==> src/rtl/serial_subtractor_19bit.sv <==
// Bit-serial ripple-borrow subtractor with valid/ready handshakes on both sides.
// Result is {borrow_out, difference}; one operand bit is consumed per cycle, LSB first.
module serial_subtractor_19bit #(
  parameter int unsigned WIDTH = 19
) (
  input  logic             i_clk,
  input  logic             i_rst,
  input  logic             i_valid,
  output logic             o_ready,
  input  logic [WIDTH-1:0] i_minuend,
  input  logic [WIDTH-1:0] i_subtrahend,
  output logic             o_valid,
  input  logic             i_ready,
  output logic [WIDTH:0]   o_result
);

  localparam int unsigned CNT_W = $clog2(WIDTH + 1);
  localparam int unsigned IDX_W = (WIDTH > 1) ? $clog2(WIDTH) : 1;

  typedef enum logic [1:0] {
    IDLE  = 2'd0,
    SHIFT = 2'd1,
    DONE  = 2'd2
  } state_t;

  state_t           state_q;
  logic [WIDTH-1:0] a_q;
  logic [WIDTH-1:0] b_q;
  logic [WIDTH-1:0] diff_q;
  logic [CNT_W-1:0] cnt_q;
  logic             brw_q;
  logic             ready_q;
  logic             valid_q;
  logic [WIDTH:0]   result_q;

  logic [IDX_W-1:0] bit_idx;
  logic             a_bit;
  logic             b_bit;
  logic             d_bit_d;
  logic             brw_d;
  logic [WIDTH-1:0] diff_d;
  logic             last_bit;

  // One full-subtractor cell applied to the operand bit selected by the counter
  always_comb begin
    bit_idx  = cnt_q[IDX_W-1:0];
    a_bit    = a_q[bit_idx];
    b_bit    = b_q[bit_idx];
    d_bit_d  = a_bit ^ b_bit ^ brw_q;
    brw_d    = (~a_bit & b_bit) | (~(a_bit ^ b_bit) & brw_q);
    diff_d   = diff_q;
    diff_d[bit_idx] = d_bit_d;
    last_bit = (cnt_q == CNT_W'(WIDTH - 1));
  end

  // Control FSM plus datapath registers; reset overrides every handshake
  always_ff @(posedge i_clk) begin
    if (i_rst) begin
      state_q  <= IDLE;
      a_q      <= '0;
      b_q      <= '0;
      diff_q   <= '0;
      cnt_q    <= '0;
      brw_q    <= 1'b0;
      ready_q  <= 1'b1;
      valid_q  <= 1'b0;
      result_q <= '0;
    end else begin
      case (state_q)
        IDLE: begin
          if (i_valid) begin
            a_q     <= i_minuend;
            b_q     <= i_subtrahend;
            diff_q  <= '0;
            cnt_q   <= '0;
            brw_q   <= 1'b0;
            ready_q <= 1'b0;
            state_q <= SHIFT;
          end
        end
        SHIFT: begin
          cnt_q  <= cnt_q + CNT_W'(1);
          brw_q  <= brw_d;
          diff_q <= diff_d;
          if (last_bit) begin
            result_q <= {brw_d, diff_d};
            valid_q  <= 1'b1;
            state_q  <= DONE;
          end
        end
        DONE: begin
          if (i_ready) begin
            valid_q <= 1'b0;
            ready_q <= 1'b1;
            state_q <= IDLE;
          end
        end
        default: begin
          valid_q <= 1'b0;
          ready_q <= 1'b1;
          state_q <= IDLE;
        end
      endcase
    end
  end

  assign o_ready  = ready_q;
  assign o_valid  = valid_q;
  assign o_result = result_q;

endmodule

==> config.mk <==
export PLATFORM = asap7
export DESIGN_NAME = serial_subtractor_19bit
export DESIGN_NICKNAME = d
export VERILOG_FILES = /design/src/rtl/serial_subtractor_19bit.sv
export SDC_FILE = /design/constraint.sdc
export NUM_CORES = 1
export LEC_CHECK = 0
export BUFFER_PORTS_ARGS = -buffer_cell BUFx2_ASAP7_75t_R
export CORE_AREA = 1.2 1.2 12.5 12.7
export CORNER = TC
export CTS_CLUSTER_DIAMETER = 10
export DETAILED_ROUTE_END_ITERATION = 6
export DIE_AREA = 0 0 13.7 13.9
export PLACE_DENSITY = 0.71
export RECOVER_POWER = 25
export SYNTH_ARGS = -nofsm -noshare
export SYNTH_HDL_FRONTEND = slang
export SYNTH_SLANG_ARGS = --single-unit
==> constraint.sdc <==
# times in ps, capacitances in fF
create_clock -name i_clk -period 537 [get_ports i_clk]
set_input_delay 26.85 -clock i_clk [delete_from_list [all_inputs] [get_ports i_clk]]
set_output_delay 26.85 -clock i_clk [all_outputs]
set_load 5 [all_outputs]
==> asap7_excerpts/config.mk <==
# Some lines of asap7/config.mk
# A value set with ?= is a default, which the design's own settings replace.
export DONT_USE_CELLS          = *x1p*_ASAP7* *xp*_ASAP7*
export DONT_USE_CELLS          += SDF* ICG*
export PLACE_DENSITY ?= 0.60
export MIN_ROUTING_LAYER       ?= M2
export MIN_CLK_ROUTING_LAYER   ?= M4
export MAX_ROUTING_LAYER       ?= M7
==> asap7_excerpts/tech.lef <==
# Some lines of asap7/lef/asap7_tech_1x_201209.lef
LAYER M1
  TYPE ROUTING ;
  DIRECTION VERTICAL ;
  PITCH 0.036 ;
  WIDTH 0.018 ;
END M1
LAYER M2
  TYPE ROUTING ;
  DIRECTION HORIZONTAL ;
  WIDTH 0.018 ;
  PITCH 0.045 0.036 ;
END M2
LAYER M3
  TYPE ROUTING ;
  DIRECTION VERTICAL ;
  PITCH 0.036 ;
  WIDTH 0.018 ;
END M3
LAYER M4
  TYPE ROUTING ;
  DIRECTION HORIZONTAL ;
  PITCH 0.048 ;
  WIDTH 0.024 ;
END M4
LAYER M5
  TYPE ROUTING ;
  DIRECTION VERTICAL ;
  PITCH 0.048 ;
  WIDTH 0.024 ;
END M5
LAYER M6
  TYPE ROUTING ;
  DIRECTION HORIZONTAL ;
  PITCH 0.064 ;
  WIDTH 0.032 ;
END M6
LAYER M7
  TYPE ROUTING ;
  DIRECTION VERTICAL ;
  PITCH 0.064 ;
  WIDTH 0.032 ;
  TYPE ROUTING ;
  DIRECTION VERTICAL ;
END M7
# Some lines of asap7/lef/asap7sc7p5t_28_R_1x_220121a.lef
SITE asap7sc7p5t
  CLASS CORE ;
  SIZE 0.054 BY 0.270 ;
END asap7sc7p5t
==> asap7_excerpts/setRC.tcl <==
# Some lines of asap7/setRC.tcl
# kohm/um and fF/um, for estimates until the routed wires are extracted.
set_layer_rc -layer M2 -resistance 4.62311E-02 -capacitance 1.84542E-01
set_layer_rc -layer M3 -resistance 3.63251E-02 -capacitance 1.53955E-01
set_layer_rc -layer M4 -resistance 2.03083E-02 -capacitance 1.89434E-01
set_layer_rc -layer M5 -resistance 1.93005E-02 -capacitance 1.71593E-01
set_layer_rc -layer M6 -resistance 1.18619E-02 -capacitance 1.76146E-01
set_layer_rc -layer M7 -resistance 1.25311E-02 -capacitance 1.47030E-01
set_wire_rc -signal -resistance 3.23151E-02 -capacitance 1.73323E-01
set_wire_rc -clock -resistance 5.13971E-02 -capacitance 1.44549E-01
==> asap7_excerpts/cells.lib <==
/* An excerpt, not the whole library; the values are those that the flow read. It holds, for a
   selection of cell families, the type with the most instances after synthesis of the first run.
   Some cells of the worst setup path after layout of the first run are included. Delay tables are
   given for some arcs of that path, cut to the rows and columns near its slews and loads. Where
   several tables fit an arc's edges, the slowest sets its delay; tables that set no delay on this
   path are left out. All files have the units and conditions of the first. Everything else is left
   out. */
/* asap7/lib/NLDM/asap7sc7p5t_AO_RVT_TT_nldm_211120.lib.gz */
library (asap7sc7p5t_AO_RVT_TT_nldm_211120) {
  delay_model : table_lookup;
  capacitive_load_unit (1,ff);
  leakage_power_unit : "1pW";
  time_unit : "1ps";
  voltage_unit : "1V";
  input_threshold_pct_fall : 50;
  input_threshold_pct_rise : 50;
  nom_temperature : 25;
  nom_voltage : 0.7;
  output_threshold_pct_fall : 50;
  output_threshold_pct_rise : 50;
  slew_lower_threshold_pct_fall : 10;
  slew_lower_threshold_pct_rise : 10;
  slew_upper_threshold_pct_fall : 90;
  slew_upper_threshold_pct_rise : 90;
  operating_conditions (PVT_0P7V_25C) {
    process : 1;
    temperature : 25;
    voltage : 0.7;
  }
  lu_table_template (delay_template_7x7_x1) {
    variable_1 : input_net_transition;
    variable_2 : total_output_net_capacitance;
  }
  cell (AO21x1_ASAP7_75t_R) {
    area : 0.08748;
    pin (Y) {
      direction : output;
      function : "(A1 * A2) + (B)";
      max_capacitance : 46.08;
      timing () {
        related_pin : "B";
        timing_sense : positive_unate;
        timing_type : combinational;
        when : "(!A1 * A2)";
        cell_rise (delay_template_7x7_x1) {
          index_1 ("10, 20");
          index_2 ("1.44, 2.88");
          values ( \
            "18.6053, 24.4576", \
            "21.5831, 27.4473" \
          );
        }
      }
    }
    pin (A1) {
      direction : input;
      capacitance : 0.556025;
    }
    pin (A2) {
      direction : input;
      capacitance : 0.57002;
    }
    pin (B) {
      direction : input;
      capacitance : 0.570737;
    }
  }
}
/* asap7/lib/NLDM/asap7sc7p5t_INVBUF_RVT_TT_nldm_220122.lib.gz */
library (asap7sc7p5t_INVBUF_RVT_TT_nldm_211120) {
  lu_table_template (delay_template_7x7_x1) {
    variable_1 : input_net_transition;
    variable_2 : total_output_net_capacitance;
  }
  cell (INVx1_ASAP7_75t_R) {
    area : 0.04374;
    leakage_power () {
      value : 51.1588;
    }
    pin (Y) {
      direction : output;
      function : "!A";
      max_capacitance : 46.08;
      timing () {
        related_pin : "A";
        timing_sense : negative_unate;
        timing_type : combinational;
        cell_rise (delay_template_7x7_x1) {
          index_1 ("20, 40, 80");
          index_2 ("5.76, 11.52");
          values ( \
            "32.4575, 55.0418", \
            "39.9619, 62.513", \
            "54.3196, 77.9532" \
          );
        }
      }
    }
    pin (A) {
      direction : input;
      capacitance : 0.619928;
    }
  }
}
/* asap7/lib/NLDM/asap7sc7p5t_OA_RVT_TT_nldm_211120.lib.gz */
library (asap7sc7p5t_OA_RVT_TT_nldm_211120) {
  lu_table_template (delay_template_7x7_x1) {
    variable_1 : input_net_transition;
    variable_2 : total_output_net_capacitance;
  }
  cell (OA211x2_ASAP7_75t_R) {
    area : 0.11664;
    leakage_power () {
      value : 158.446;
    }
    pin (Y) {
      direction : output;
      function : "(A1 * B * C) + (A2 * B * C)";
      max_capacitance : 92.16;
      timing () {
        related_pin : "B";
        timing_sense : positive_unate;
        timing_type : combinational;
        when : "(A1 * A2 * C)";
        cell_fall (delay_template_7x7_x1) {
          index_1 ("10, 20, 40");
          index_2 ("1.44, 2.88");
          values ( \
            "36.8354, 40.8781", \
            "40.1358, 44.159", \
            "47.7278, 51.6978" \
          );
        }
      }
    }
    pin (A1) {
      direction : input;
      capacitance : 0.488092;
    }
    pin (A2) {
      direction : input;
      capacitance : 0.516908;
    }
    pin (B) {
      direction : input;
      capacitance : 0.393812;
    }
    pin (C) {
      direction : input;
      capacitance : 0.404454;
    }
  }
}
/* asap7/lib/NLDM/asap7sc7p5t_SEQ_RVT_TT_nldm_220123.lib */
library (asap7sc7p5t_SEQ_RVT_TT_nldm_220123) {
  cell (DFFHQNx1_ASAP7_75t_R) {
    area : 0.2916;
    leakage_power () {
      value : 229.737;
    }
    pin (QN) {
      direction : output;
      function : "IQN";
      max_capacitance : 46.08;
    }
    pin (CLK) {
      direction : input;
      capacitance : 0.474736;
    }
    pin (D) {
      direction : input;
      capacitance : 0.558822;
    }
    ff (IQN,IQNN) {
      clocked_on : "CLK";
      next_state : "!D";
    }
  }
}
/* asap7/lib/NLDM/asap7sc7p5t_SIMPLE_RVT_TT_nldm_211120.lib.gz */
library (asap7sc7p5t_SIMPLE_RVT_TT_nldm_211120) {
  lu_table_template (delay_template_7x7_x1) {
    variable_1 : input_net_transition;
    variable_2 : total_output_net_capacitance;
  }
  cell (FAx1_ASAP7_75t_R) {
    area : 0.20412;
    pin (CON) {
      direction : output;
      function : "(!A * !B) + (!A * !CI) + (!B * !CI)";
      max_capacitance : 46.08;
    }
    pin (SN) {
      direction : output;
      function : "(A * B * !CI) + (A * !B * CI) + (!A * B * CI) + (!A * !B * !CI)";
      max_capacitance : 46.08;
      timing () {
        related_pin : "CON";
        timing_sense : negative_unate;
        timing_type : combinational_fall;
        when : "(A * B * !CI)";
        cell_fall (delay_template_7x7_x1) {
          index_1 ("20, 40, 80, 160");
          index_2 ("0.72, 1.44");
          values ( \
            "14.0135, 17.6039", \
            "18.2866, 23.1746", \
            "23.8213, 30.5483", \
            "30.8099, 39.9598" \
          );
        }
      }
    }
    pin (A) {
      direction : input;
      capacitance : 1.82696;
    }
    pin (B) {
      direction : input;
      capacitance : 1.99671;
    }
    pin (CI) {
      direction : input;
      capacitance : 1.49446;
    }
  }
  cell (NAND2x1_ASAP7_75t_R) {
    area : 0.08748;
    leakage_power () {
      value : 91.2355;
    }
    pin (Y) {
      direction : output;
      function : "(!A) + (!B)";
      max_capacitance : 46.08;
      timing () {
        related_pin : "A";
        timing_sense : negative_unate;
        timing_type : combinational;
        cell_rise (delay_template_7x7_x1) {
          index_1 ("80, 160");
          index_2 ("1.44, 2.88, 5.76");
          values ( \
            "34.8475, 43.9521, 58.3469", \
            "48.1528, 60.5689, 80.4883" \
          );
        }
      }
    }
    pin (A) {
      direction : input;
      capacitance : 0.990183;
    }
    pin (B) {
      direction : input;
      capacitance : 0.990331;
    }
  }
  cell (NOR2x2_ASAP7_75t_R) {
    area : 0.1458;
    pin (Y) {
      direction : output;
      function : "(!A * !B)";
      max_capacitance : 92.16;
      timing () {
        related_pin : "B";
        timing_sense : negative_unate;
        timing_type : combinational;
        cell_fall (delay_template_7x7_x1) {
          index_1 ("40, 80, 160");
          index_2 ("5.76, 11.52");
          values ( \
            "26.3428, 36.6075", \
            "35.2838, 48.8873", \
            "47.4939, 66.1956" \
          );
        }
      }
    }
    pin (A) {
      direction : input;
      capacitance : 1.93079;
    }
    pin (B) {
      direction : input;
      capacitance : 2.05083;
    }
  }
}
Yosys cells after proc, flatten, opt, wreduce, memory -nomap -nowiden
Cells that the tools add are included.
- $add $sub $neg: 1
- magnitude comparators: 2
- eq/ne operators: 6
- mux-type cells: 22
- bitwise gates (word level): 9
- reduce and logical (&&, ||, !) cells: 9
- operator list (operator ; count):
    19-bit case mux with 2 select lines ; 1
    19-bit bitwise mux ; 1
    19-bit 2-to-1 mux ; 1
    1-bit binary-select mux with 5-bit select ; 2
    5-bit case mux with 2 select lines ; 1
    3-bit AND reduction ; 3
    1-bit 2-to-1 mux ; 7
    5-bit by 6-bit < comparator with 1-bit output (second input constant) ; 1
    2-bit 2-to-1 mux ; 3
    2-bit != test (second input constant) ; 3
    1-bit case mux with 3 select lines ; 2
    2-bit case mux with 3 select lines ; 1
    2-bit AND reduction ; 3
    5-bit by 1-bit adder with 5-bit output (second input constant) ; 1
    1-bit demux with 5-bit select ; 1
    5-bit == test (second input constant) ; 1
    5-bit by 1-bit >= comparator with 1-bit output (second input constant) ; 1
    5-bit 2-to-1 mux ; 1
    1-bit inverter ; 4
    1-bit AND ; 2
    2-bit by 1-bit == test with 1-bit output (second input constant) ; 1
    2-bit == test (second input constant) ; 1
    2-bit zero test ; 1
    1-bit case mux with 2 select lines ; 1
    4 further kinds ; 5
- flip-flop bits (word level): 87
- bits of input ports: 42
- output and inout bits: 22
- logic and storage cells: 58

Logic depth before layout (Yosys ltp)
Gate-level depths: netlist of the first run.
- depth in word-level cells: 7
- mapped depth: 14
- depth with buffers taken out: 11

Worst setup path before layout of the first run
OpenSTA, ideal clock, no wires.
- kind: flip-flop to flip-flop
- start point: reg cnt_q[1], in the netlist bit_idx[1]
- end point: reg result_q[17], in the netlist o_result[17]
- arrival: 449.3 ps
- setup slack: 67.1 ps
- cell stages (with the launch flop): 14
- buffers on the path: 3
- clock period less this slack: 469.9 ps
- path through: DFFHQNx1 -> INVx2 -> AND2x2 -> BUFx3 -> AO32x1 -> OR3x1 -> AOI221x1 -> FAx1 -> BUFx3 -> INVx1 -> BUFx3 -> OR5x1 -> AND3x1 -> AOI211x1
- longest elaborated chain between the ends: 5
- elaborated cells between the ends (all ways): 14
- classes of those cells: order compare: 2; eq/ne: 1; mux: 7; bitwise: 2; reduce/logical: 2
- RTL lines (what ; RTL line ; text):
    from (decl) ; 30 ; logic [CNT_W-1:0] cnt_q;
    from (signal assigned) ; 82 ; cnt_q <= cnt_q + CNT_W'(1);
    5-bit by 6-bit < comparator with 1-bit output (implied by the code), or another cell as far along ; 52 ; diff_d[bit_idx] = d_bit_d;
    1-bit logical AND (implied by the code), or another cell as far along ; 52 ;
    1-bit 2-to-1 mux (implied by the code) or 1-bit bitwise XOR (tied branches) ; 52, 49 ;
    1-bit demux with 5-bit select or 1-bit bitwise XOR (tied branches) ; 52, 49 ;
    19-bit bitwise mux ; 52 ;
    to (signal assigned) ; 86 ; result_q <= {brw_d, diff_d};
    to (decl) ; 34 ; logic [WIDTH:0] result_q;
Parallel ways exist; a longest one is shown, timed or not. The select of a mux whose other input is x is not followed.
A chain may end at the register's enable or synchronous reset.

Final worst setup path of the first run
- start point: reg cnt_q[4], in the netlist bit_idx[4]
- end point: reg result_q[0], in the netlist o_result[0]
The elaborated chain is that of the path after synthesis.

Use of the excerpt's cells after synthesis of the first run
- instances and area (cell ; count ; total area (µm²)):
    DFFHQNx1 ; 86 ; 25.078
    NAND2x1 ; 83 ; 7.261
    OA211x2 ; 60 ; 6.998
    INVx1 ; 50 ; 2.187
    AO21x1 ; 32 ; 2.799
    FAx1 ; 1 ; 0.204
    NOR2x2 ; 1 ; 0.146
    other types (29) ; 163 ; 17.671
    total ; 476 ; 62.344

Slew, load and delay along the final worst setup path of the first run
Extracted parasitics: loads include the wires, and delays are computed at the effective capacitance, not at the whole load.
- kind: flip-flop to flip-flop
- clock arrival at the launching flip-flop: 64.2 ps
- arc by arc (cell ; pins ; edge in and out ; wire delay to the input (ps) ; input transition (ps) ; fanout ; load (fF) ; cell delay (ps)):
    DFFHQNx1 ; CLK->QN ; rise->fall ; 0.0 ; 24.7 ; 13 ; 9.69 ; 91.2
    NAND2x1 ; A->Y ; fall->rise ; 1.3 ; 82.8 ; 4 ; 4.36 ; 52.0
    NOR2x2 ; B->Y ; rise->fall ; 0.2 ; 60.7 ; 7 ; 6.21 ; 31.7
    AO22x1 ; A1->Y ; fall->fall ; 0.4 ; 45.0 ; 1 ; 0.64 ; 34.8
    AO21x1 ; B->Y ; fall->fall ; 0.0 ; 11.8 ; 1 ; 0.65 ; 22.2
    OR4x1 ; C->Y ; fall->fall ; 0.0 ; 10.4 ; 1 ; 1.60 ; 41.8
    FAx1 ; CI->CON ; fall->rise ; 0.1 ; 20.5 ; 2 ; 2.17 ; 34.9
    FAx1 ; CON->SN ; rise->fall ; 0.0 ; 61.6 ; 2 ; 1.42 ; 26.9
    INVx1 ; A->Y ; fall->rise ; 0.1 ; 46.6 ; 12 ; 9.01 ; 54.5
    AND3x1 ; A->Y ; rise->rise ; 1.0 ; 88.4 ; 1 ; 0.63 ; 38.0
    AO21x1 ; B->Y ; rise->rise ; 0.0 ; 13.5 ; 2 ; 2.31 ; 23.1
    NAND2x1 ; A->Y ; rise->fall ; 0.1 ; 25.2 ; 1 ; 0.54 ; 10.7
    OA211x2 ; B->Y ; fall->fall ; 0.0 ; 22.1 ; 1 ; 0.68 ; 38.8
- arrival: 568.1 ps
- data required time: 596.1 ps
- setup slack: 28.0 ps

==> impl_metrics.toml, run 1 <==
[status]
status = "complete, but fails checks"
violations = "slew limit"

[setup_path]
startpoint = "bit_idx[4]"
critPathCapture = "o_result[0]"
cpPeakStageDelay_ps = 91
path_depth = 11
crit_path_max_fanout = 13
reg2regPathDepth = 11
crit_buf_inv = 1
path_cells = "NAND2x1 > NOR2x2 > AO22x1 > AO21x1 > OR4x1 > FAx1 > INVx1 > AND3x1 > AO21x1 > NAND2x1 > OA211x2"
worst_setup_path_start_kind = "register"
cp_top_family = "simple AND/OR/NAND/NOR gates"
crit_slowest_cell = "DFFHQNx1"
cp.arrival_ps = 568
regToRegSetupSlack_ps = 28
cp.required_ps = 596
worst_r2r_startpoint = "bit_idx[4]"
path_class = "register to register"
endpoint_kind = "register"
r2r_end = "o_result[0]"

[clock_network]
cts.sinks = 86
path_clk_slew_ps = 25
cts_made_buffers = 9
cts.path.max_buffers = 2
cts_tree = "done"
htreeDepth = 3
post-cts-setup-buffer-count = 0
worstSkewPairLatency_ps = 65
cts-root-buf = "BUFx4"

[timing]
slew_viol_final = 55
finClkSkew_ps = 4.368
period_minus_slack_ps = 509.0
hold_violations = 0
fmax_mhz = 1965
setup_slack_ps = 28.00
relSlewSlack_pct = -7.198
layout_worst_path_cycle_share_pct = 94.79
finalSetupViolCount = 0
rsz0062_at_grt = "no"
tightest_slew_ps = 343.0
fin_setup_tns_ps = 0
whs_ps = 7.683

[floorplan]
ios = 64
die_x_um = 13.70
core_um2 = 127.4
fp-row-count = 42
start_util_pct = 48.95
fp.dieH_um = 13.90
die_area_um2 = 190.4

[placed_design]
dp_hpwl_um = 789.6
detailedPlace.worstSlack_ps = 40.41
port_buffers = 63
gp_congestion = 0.5933

[route]
wl_um = 1172
drt_iter0_drc = 152
viasPerCell = 6.896
drc = 0
route.vias.total = 4441
wire_per_inst_um = 1.820
drtAntennaViolNets = 0
first_pass_iters = 4

[worst_hold_path]
hold_class = "input port to register"

[global_routing]
grt_use_total_pct = 7.710
grt_start_max_net_pins = 73
grt.overflow.total = 0
grt_pass1_vias = 4241
grt_pass1_wl_um = 1932

[synth]
ys_ff_latch = 86
syn_nets = 519
syn_area_um2 = 62.34
async_reset_ff_share_pct = 0
ys.flop_type = "DFFHQNx1"
ys.warnings.count = 1
synth_area_per_cell_um2 = 0.1310
ys_seq_area_share_pct = 40.22
ys_types = 36
postSynthCellCount = 476

[layout]
area_growth_pct = 14.15
fill_cells = 668
nNetsFinal = 598
drive_gt1_share_pct = 38.93
postLayoutCoreUtil_pct = 55.87
antenna_cells = 0
multi_input_area_um2 = 30.98
seq_area_um2 = 25.08

[power_and_ir_drop]
fin_total_pwr_mw = 0.4094
peakVddDrop_v = 0.004305
power_density_nw_per_um2 = 5753
p_leak_nw = 62.94

[run]
cap_violations = 0
[cell usage in the layout (no fill, tap or decap), drive strengths merged]
cell type  count
AND2           7
AND3          12
AND4           5
AO21          34
AO22           1
AO32           6
AO33           4
AOI21         13
AOI211         9
AOI221         1
BUF          125
DFFHQN        86
FA             1
INV           53
NAND2         84
NAND3          1
NOR2           9
OA21           8
OA211         60
OAI21         10
OAI22         10
OR2            6
OR3            8
OR4            3
OR5            4
[cells in the mapped netlist, types with 2 or more instances]
master,count,area (um2)
DFFHQNx1,86,25.08
NAND2x1,83,7.261
OA211x2,60,6.998
INVx1,50,2.187
AO21x1,32,2.799
BUFx2,21,1.531
AOI21x1,13,1.516
BUFx3,12,1.050
AND3x1,11,0.9623
OAI21x1,10,1.166
OAI22x1,10,1.458
AOI211x1,9,1.575
NOR2x1,8,0.6998
OA21x2,8,0.8165
OR3x1,8,0.6998
AND2x2,7,0.6124
AO32x1,6,0.6998
OR2x2,6,0.5249
AO33x2,4,0.5832
BUFx6f,4,0.5832
OR5x1,4,0.4666
AND4x1,3,0.3062
INVx2,3,0.1750
OR4x1,3,0.3062
AND4x2,2,0.2333
AO21x2,2,0.2041
BUFx12f,2,0.5249
[worst min path at each step]
stage | from | to | slack [ps] | cells after the start
after detailed placement | diff_q[17] | diff_q[17] | 52 | 1
after global routing | i_minuend[11] | a_q[11] | 2 | 3
after CTS | i_ready | state_q[1] | 0.2 | 4
final | i_minuend[11] | a_q[11] | 8 | 3
after global placement | diff_q[17] | diff_q[17] | 52 | 1
after floorplan | i_ready | state_q[1] | 40 | 2
[worst reg2reg max path: cells and delay by family, from the launching register on]
family	cells	stage delay (ps)
fa+ha+maj	1	62
flops	1	91
buf+inv	1	55
simple gates	5	177
compound gates	4	119
[cells by family (layout without fill, tap and decap cells)]
logic type	after synthesis	after routing	share of synthesized area [%]
AOI/OAI and AO/OA	156	156	29.12
and+or+nand+nor	139	139	20.25
buffers and inverters	94	178	10.08
DFF	86	86	40.22
adders and majority gates	1	1	0.3274
[report_power, final]
part	internal, mW	total, mW	switching [mW]
Combinational	0.0298	0.0631	0.0332
Clock	0.0789	0.141	0.0625
Sequential	0.199	0.205	0.00642
[per-stage QoR]
step                      cells  cell area, um2
after detailed placement    588           66.05
after floorplan             476           62.34
after global routing        644           71.17
after CTS                   643           71.12
final                       644           71.17
after global placement      588           66.05
[metal layers]
layer  wire, um  part of all wire (%)  vias to the layer above  global-route usage [%]
M1            -                     -                     1804                       -
M6            0                     0                        0                       0
M7            0                     0                        -                       0
M2          461                    39                     2355                   16.84
M4          104                   8.9                       47                   2.777
M3          553                    47                      235                   14.80
M5           53                   4.5                        0                   3.404
[area by class of cell]
type                            count  share of cell area (%)
Inverter                           53                   3.278
Timing Repair Buffer              109                   11.37
Clock buffer                       16                   3.135
Sequential cell                    86                   35.24
Multi-Input combinational cell    296                   43.54
Tap cell                           84                   3.442
[what timing repair did]
| action | CTS | global route |
|---|---|---|
| hold buffers | 39 | 1 |
| gates resized for setup | 0 | 0 |
| hold endpoints to repair | 39 | 1 |
[registers in the layout, indices dropped and copies added (netlist names)]
| register | count |
|---|---|
| a_q | 19 |
| b_q | 19 |
| bit_idx | 5 |
| brw_q | 1 |
| diff_q | 18 |
| o_ready | 1 |
| o_result | 20 |
| o_valid | 1 |
| state_q | 2 |
No activity file was read; power rests on OpenSTA's default activity.
==> run 2: changes to the inputs <==
--- a/config.mk
+++ b/config.mk
@@ -13,6 +13,7 @@
 export DIE_AREA = 0 0 13.7 13.9
 export PLACE_DENSITY = 0.71
 export RECOVER_POWER = 25
+export SETUP_SLACK_MARGIN = 2.0
 export SYNTH_ARGS = -nofsm -noshare
 export SYNTH_HDL_FRONTEND = slang
 export SYNTH_SLANG_ARGS = --single-unit
==> constraint.sdc (replaced) <==
# times in ps, capacitances in fF
create_clock -name i_clk -period 520 [get_ports i_clk]
set_input_delay 26 -clock i_clk [delete_from_list [all_inputs] [get_ports i_clk]]
set_output_delay 26 -clock i_clk [all_outputs]
set_load 1 [all_outputs]
==> run 2 against run 1 <==
- the flow now finishes without violations
- highest routed layer unchanged
- largest cell class unchanged
- cell area fell by 0.37%
- sequential power increased by 3%
- maximum frequency is 3.1% higher
- clock power is 16% lower
- critical path type unchanged
- sequential share of layout area up 0.13 points
- final cell count grew 0.31%
- via count is 1.6% higher
==> impl_metrics.toml, run 2 (same netlist as run 1, synthesis figures left out) <==
[placed_design]
dp_hpwl_um = 817.7
place_inst = 591
port_buffers = 63
placedInstanceArea_um2 = 66.37
gp_congestion = 0.5970
detailedPlace.worstSlack_ps = 26.81

[layout]
nNetsFinal = 600
multi_input_area_um2 = 30.98
design_area_um2 = 70.90
largest_register_ffs = 20
drive_gt1_share_pct = 39.50
fill_cells = 676
layoutNonFillerInstCount = 646
area_growth_pct = 13.73
final_common_cell = "BUFx2"
antenna_cells = 0
final_cell_mix = "103 x BUFx2, 86 x DFFHQNx1, 83 x NAND2x1"
seq_area_um2 = 25.08

[route]
drtAntennaViolNets = 0
wl_um = 1191
m2Wirelength_um = 464
m4_length_um = 112
drc = 0
first_pass_iters = 4
viasPerCell = 6.986
drt_iter0_drc = 75
wire_per_inst_um = 1.844
route.vias.total = 4513
dr_wl_m3_um = 566

[timing]
layout_worst_path_cycle_share_pct = 94.96
slew_viol_final = 0
tightest_slew_ps = 176.7
period_minus_slack_ps = 493.8
rsz0062_at_grt = "no"
fin_setup_tns_ps = 0
fmax_mhz = 2025
whs_ps = 4.220
relSlewSlack_pct = 44.79
finClkSkew_ps = 4.663
finalSetupViolCount = 0
setup_slack_ps = 26.23
hold_violations = 0

[clock_network]
htreeDepth = 3
path_clk_slew_ps = 26
cts-root-buf = "BUFx4"
worstSkewPairLatency_ps = 66
cts.path.max_buffers = 2
post-cts-setup-buffer-count = 0
cts_tree = "done"
cts_made_buffers = 9
cts.sinks = 86

[floorplan]
die_area_um2 = 190.4
fp.dieH_um = 13.90
core_um2 = 127.4
fp-row-count = 42
start_util_pct = 48.95
die_x_um = 13.70
ios = 64

[power_and_ir_drop]
power_density_nw_per_um2 = 5574
peakVddDrop_v = 0.003393
p_leak_nw = 62.58

[global_routing]
grt.overflow.total = 0
grt_start_max_net_pins = 63
grt_use_total_pct = 7.901
grt_pass1_wl_um = 1980
grt_pass1_vias = 4235

[setup_path]
startpoint = "bit_idx[2]"
crit_slowest_cell = "DFFHQNx1"
cp.required_ps = 580
cp_top_family = "simple AND/OR/NAND/NOR gates"
worst_r2r_startpoint = "bit_idx[2]"
path_class = "register to register"
crit_buf_inv = 1
cp.arrival_ps = 553
worst_setup_path_start_kind = "register"
endpoint_kind = "register"
crit_path_max_fanout = 12
cpPeakStageDelay_ps = 91
regToRegSetupSlack_ps = 26
cpMostUsedCell = "NAND2x1"
path_cells = "NAND2x1 > NOR2x1 > AO32x1 > OR3x1 > AOI221x1 > FAx1 > INVx2 > AND3x1 > AO21x1 > NAND2x1 > OA211x2"

[status]
status = "complete, no violations"

[worst_hold_path]
hold_path_startpoint = "i_ready"
hold_class = "input port to register"

[run]
cap_violations = 0
-- run 2: cell types whose count changed in the layout (fill, tap and decap cells not counted), sizes merged --
cell,change
INV,+2
-- run 2: area by class of cell --
type	count	area share, %
Clock buffer	14	2.180
Timing Repair Buffer	111	11.76
Multi-Input combinational cell	296	43.70
Clock inverter	2	0.2056
Inverter	53	3.331
Tap cell	84	3.455
Sequential cell	86	35.37
-- run 2: metal layers --
metal	track usage, %	vias to the layer above	part of all wire (%)
M4	2.859	45	9.4
M6	0	0	0
M3	15.22	272	48
M5	3.126	0	3.9
M2	17.49	2388	39
M7	0	-	0
M1	-	1808	-
-- run 2: timing repair --
item                       CTS  global route
hold endpoints to repair    39             0
gates resized for setup      0             1
hold buffers                39             0
setup endpoints to repair    0             1
-- run 2: worst reg2reg max path: stages, from the launching register on --
cell and delay, ps:
DFFHQNx1 91, NAND2x1 46, NOR2x1 33, AO32x1 37
OR3x1 31, AOI221x1 23, FAx1 74, INVx2 44
AND3x1 35, AO21x1 23, NAND2x1 11, OA211x2 40
-- run 2: power breakdown --
group | internal [mW] | switching, mW
combinational | 0.0307 | 0.0347
sequential | 0.205 | 0.00663
clock | 0.0531 | 0.0651
-- run 2: final timing paths --
check	to	cells past startpoint
worst max register to register	o_result[0]	11
worst min-delay path	state_q[1]	4
worst min register to register	diff_q[3]	1
worst max-delay path	o_result[0]	11
-- run 2: stage by stage --
step	total power, mW	util, %
final	0.3952	55.67
after global routing	0.4067	55.67
after CTS	0.3969	55.67
after detailed placement	0.2800	52.11
after global placement	0.2795	52.11
after floorplan	0.2718	-
==> run 3: changes to the inputs <==
==> constraint.sdc (replaced) <==
# times in ps, capacitances in fF
create_clock -name i_clk -period 575 [get_ports i_clk]
set_input_delay 28.75 -clock i_clk [delete_from_list [all_inputs] [get_ports i_clk]]
set_output_delay 28.75 -clock i_clk [all_outputs]
set_load 1 [all_outputs]
==> run 3 against run 2 <==
- sequential share of layout area is 0.28 points higher
- critical path depth unchanged
- setup slack improved by 38 ps
- sequential power fell by 9.4%
- highest routed layer unchanged
- maximum frequency decreased by 3.4%
- via count fell by 2.1%
- clock skew up 0.35 ps
==> impl_metrics.toml, run 3 (same netlist as run 1, synthesis figures left out) <==
[status]
status = "complete, no violations"

[power_and_ir_drop]
peakVddDrop_v = 0.003913
clockPowerShare_pct = 27.3
power_density_nw_per_um2 = 4894
p_leak_nw = 61.52
swShare_pct = 26.80
power.share.sequential_pct = 55.6
netSwitchingPower_mw = 0.09226
fin_total_pwr_mw = 0.3443
p_int_mw = 0.2520
combinationalPowerShare_pct = 17.0

[timing]
layout_worst_path_cycle_share_pct = 88.90
relSlewSlack_pct = 38.17
fmax_mhz = 1956
finalSetupViolCount = 0
whs_ps = 7.003
period_minus_slack_ps = 511.2
setup_slack_ps = 63.83
fin_setup_tns_ps = 0
slew_viol_final = 0
rsz0062_at_grt = "no"
tightest_slew_ps = 197.9
finClkSkew_ps = 5.012
hold_violations = 0

[layout]
fill_cells = 695
final_common_cell = "BUFx2"
seq_area_um2 = 25.08
antenna_cells = 0
layoutNonFillerInstCount = 643
area_growth_pct = 12.84
drive_gt1_share_pct = 39.00
design_area_um2 = 70.35
postLayoutCoreUtil_pct = 55.23
multi_input_area_um2 = 30.98
largest_register_ffs = 20
nNetsFinal = 598
final_cell_mix = "107 x BUFx2, 86 x DFFHQNx1, 83 x NAND2x1"

[global_routing]
grt_pass1_wl_um = 1935
grt_use_total_pct = 7.681
grt.overflow.total = 0
grt_start_max_net_pins = 55
grt_pass1_vias = 4210

[run]
cap_violations = 0

[route]
route.vias.total = 4418
first_pass_iters = 4
drt_iter0_drc = 101
wire_per_inst_um = 1.824
drtAntennaViolNets = 0
viasPerCell = 6.871
wl_um = 1173
drc = 0

[floorplan]
fp.dieH_um = 13.90
die_x_um = 13.70
fp-row-count = 42
die_area_um2 = 190.4
core_um2 = 127.4
start_util_pct = 48.95
ios = 64

[clock_network]
hold_buffers = 39
htreeDepth = 3
cts-root-buf = "BUFx4"
cts_made_buffers = 9
post-cts-setup-buffer-count = 0
cts.path.max_buffers = 2
cts_resized = 0
cts_tree = "done"
cts.sinks = 86
path_clk_slew_ps = 25
worstSkewPairLatency_ps = 65

[setup_path]
cp_top_family = "simple AND/OR/NAND/NOR gates"
worst_setup_path_start_kind = "register"
cpPeakStageDelay_ps = 91
path_cells = "NAND2x1 > NOR2x2 > AO22x1 > AO21x1 > OR4x1 > FAx1 > INVx1 > AND3x1 > AO21x1 > NAND2x1 > OA211x2"
cp.arrival_ps = 570
cp.required_ps = 634
reg2regPathDepth = 11
crit_path_max_fanout = 13
path_class = "register to register"
regToRegSetupSlack_ps = 64
endpoint_kind = "register"
crit_slowest_cell = "DFFHQNx1"
path_depth = 11
crit_buf_inv = 1

[placed_design]
placedInstanceArea_um2 = 66.13
dp_hpwl_um = 817.5
port_buffers = 63
detailedPlace.worstSlack_ps = 78.65
place_inst = 589
gp_congestion = 0.6081

[worst_hold_path]
hold_class = "input port to register"
min_path_cells = 4
==> run 3: routing by layer <==
metal | track usage (%) | wire (um)
M2 | 17.09 | 476
M3 | 14.99 | 561
M4 | 2.696 | 97
M5 | 2.762 | 37
M6 | 0 | 0
M7 | 0 | 0
==> run 3: path summary, 6_finish.rpt <==
check	start	endpoint
max reg2reg	bit_idx[4]	o_result[0]
min reg2reg	diff_q[3]	diff_q[3]
max	bit_idx[4]	o_result[0]
min	i_ready	state_q[1]
==> run 3: cell type report <==
type | count | share of cell area, %
Clock inverter | 1 | 0.1036
Tap cell | 84 | 3.482
Multi-Input combinational cell | 296 | 44.04
Sequential cell | 86 | 35.65
Clock buffer | 14 | 1.886
Timing Repair Buffer | 109 | 11.50
Inverter | 53 | 3.337
==> run 3: worst reg2reg max path, stage by stage (launching register included) <==
cell and delay [ps]:
DFFHQNx1 91, NAND2x1 52, NOR2x2 32, AO22x1 36
AO21x1 23, OR4x1 42, FAx1 64, INVx1 56
AND3x1 39, AO21x1 22, NAND2x1 10, OA211x2 38
==> run 3: power by group through the flow <==
stage	sequential [mW]	combinational, mW	clock [mW]
global route	0.192	0.0616	0.101
floorplan	0.198	0.0474	0
detailed placement	0.199	0.0540	0
global placement	0.199	0.0535	0
CTS	0.192	0.0585	0.0960
finish	0.192	0.0586	0.0941
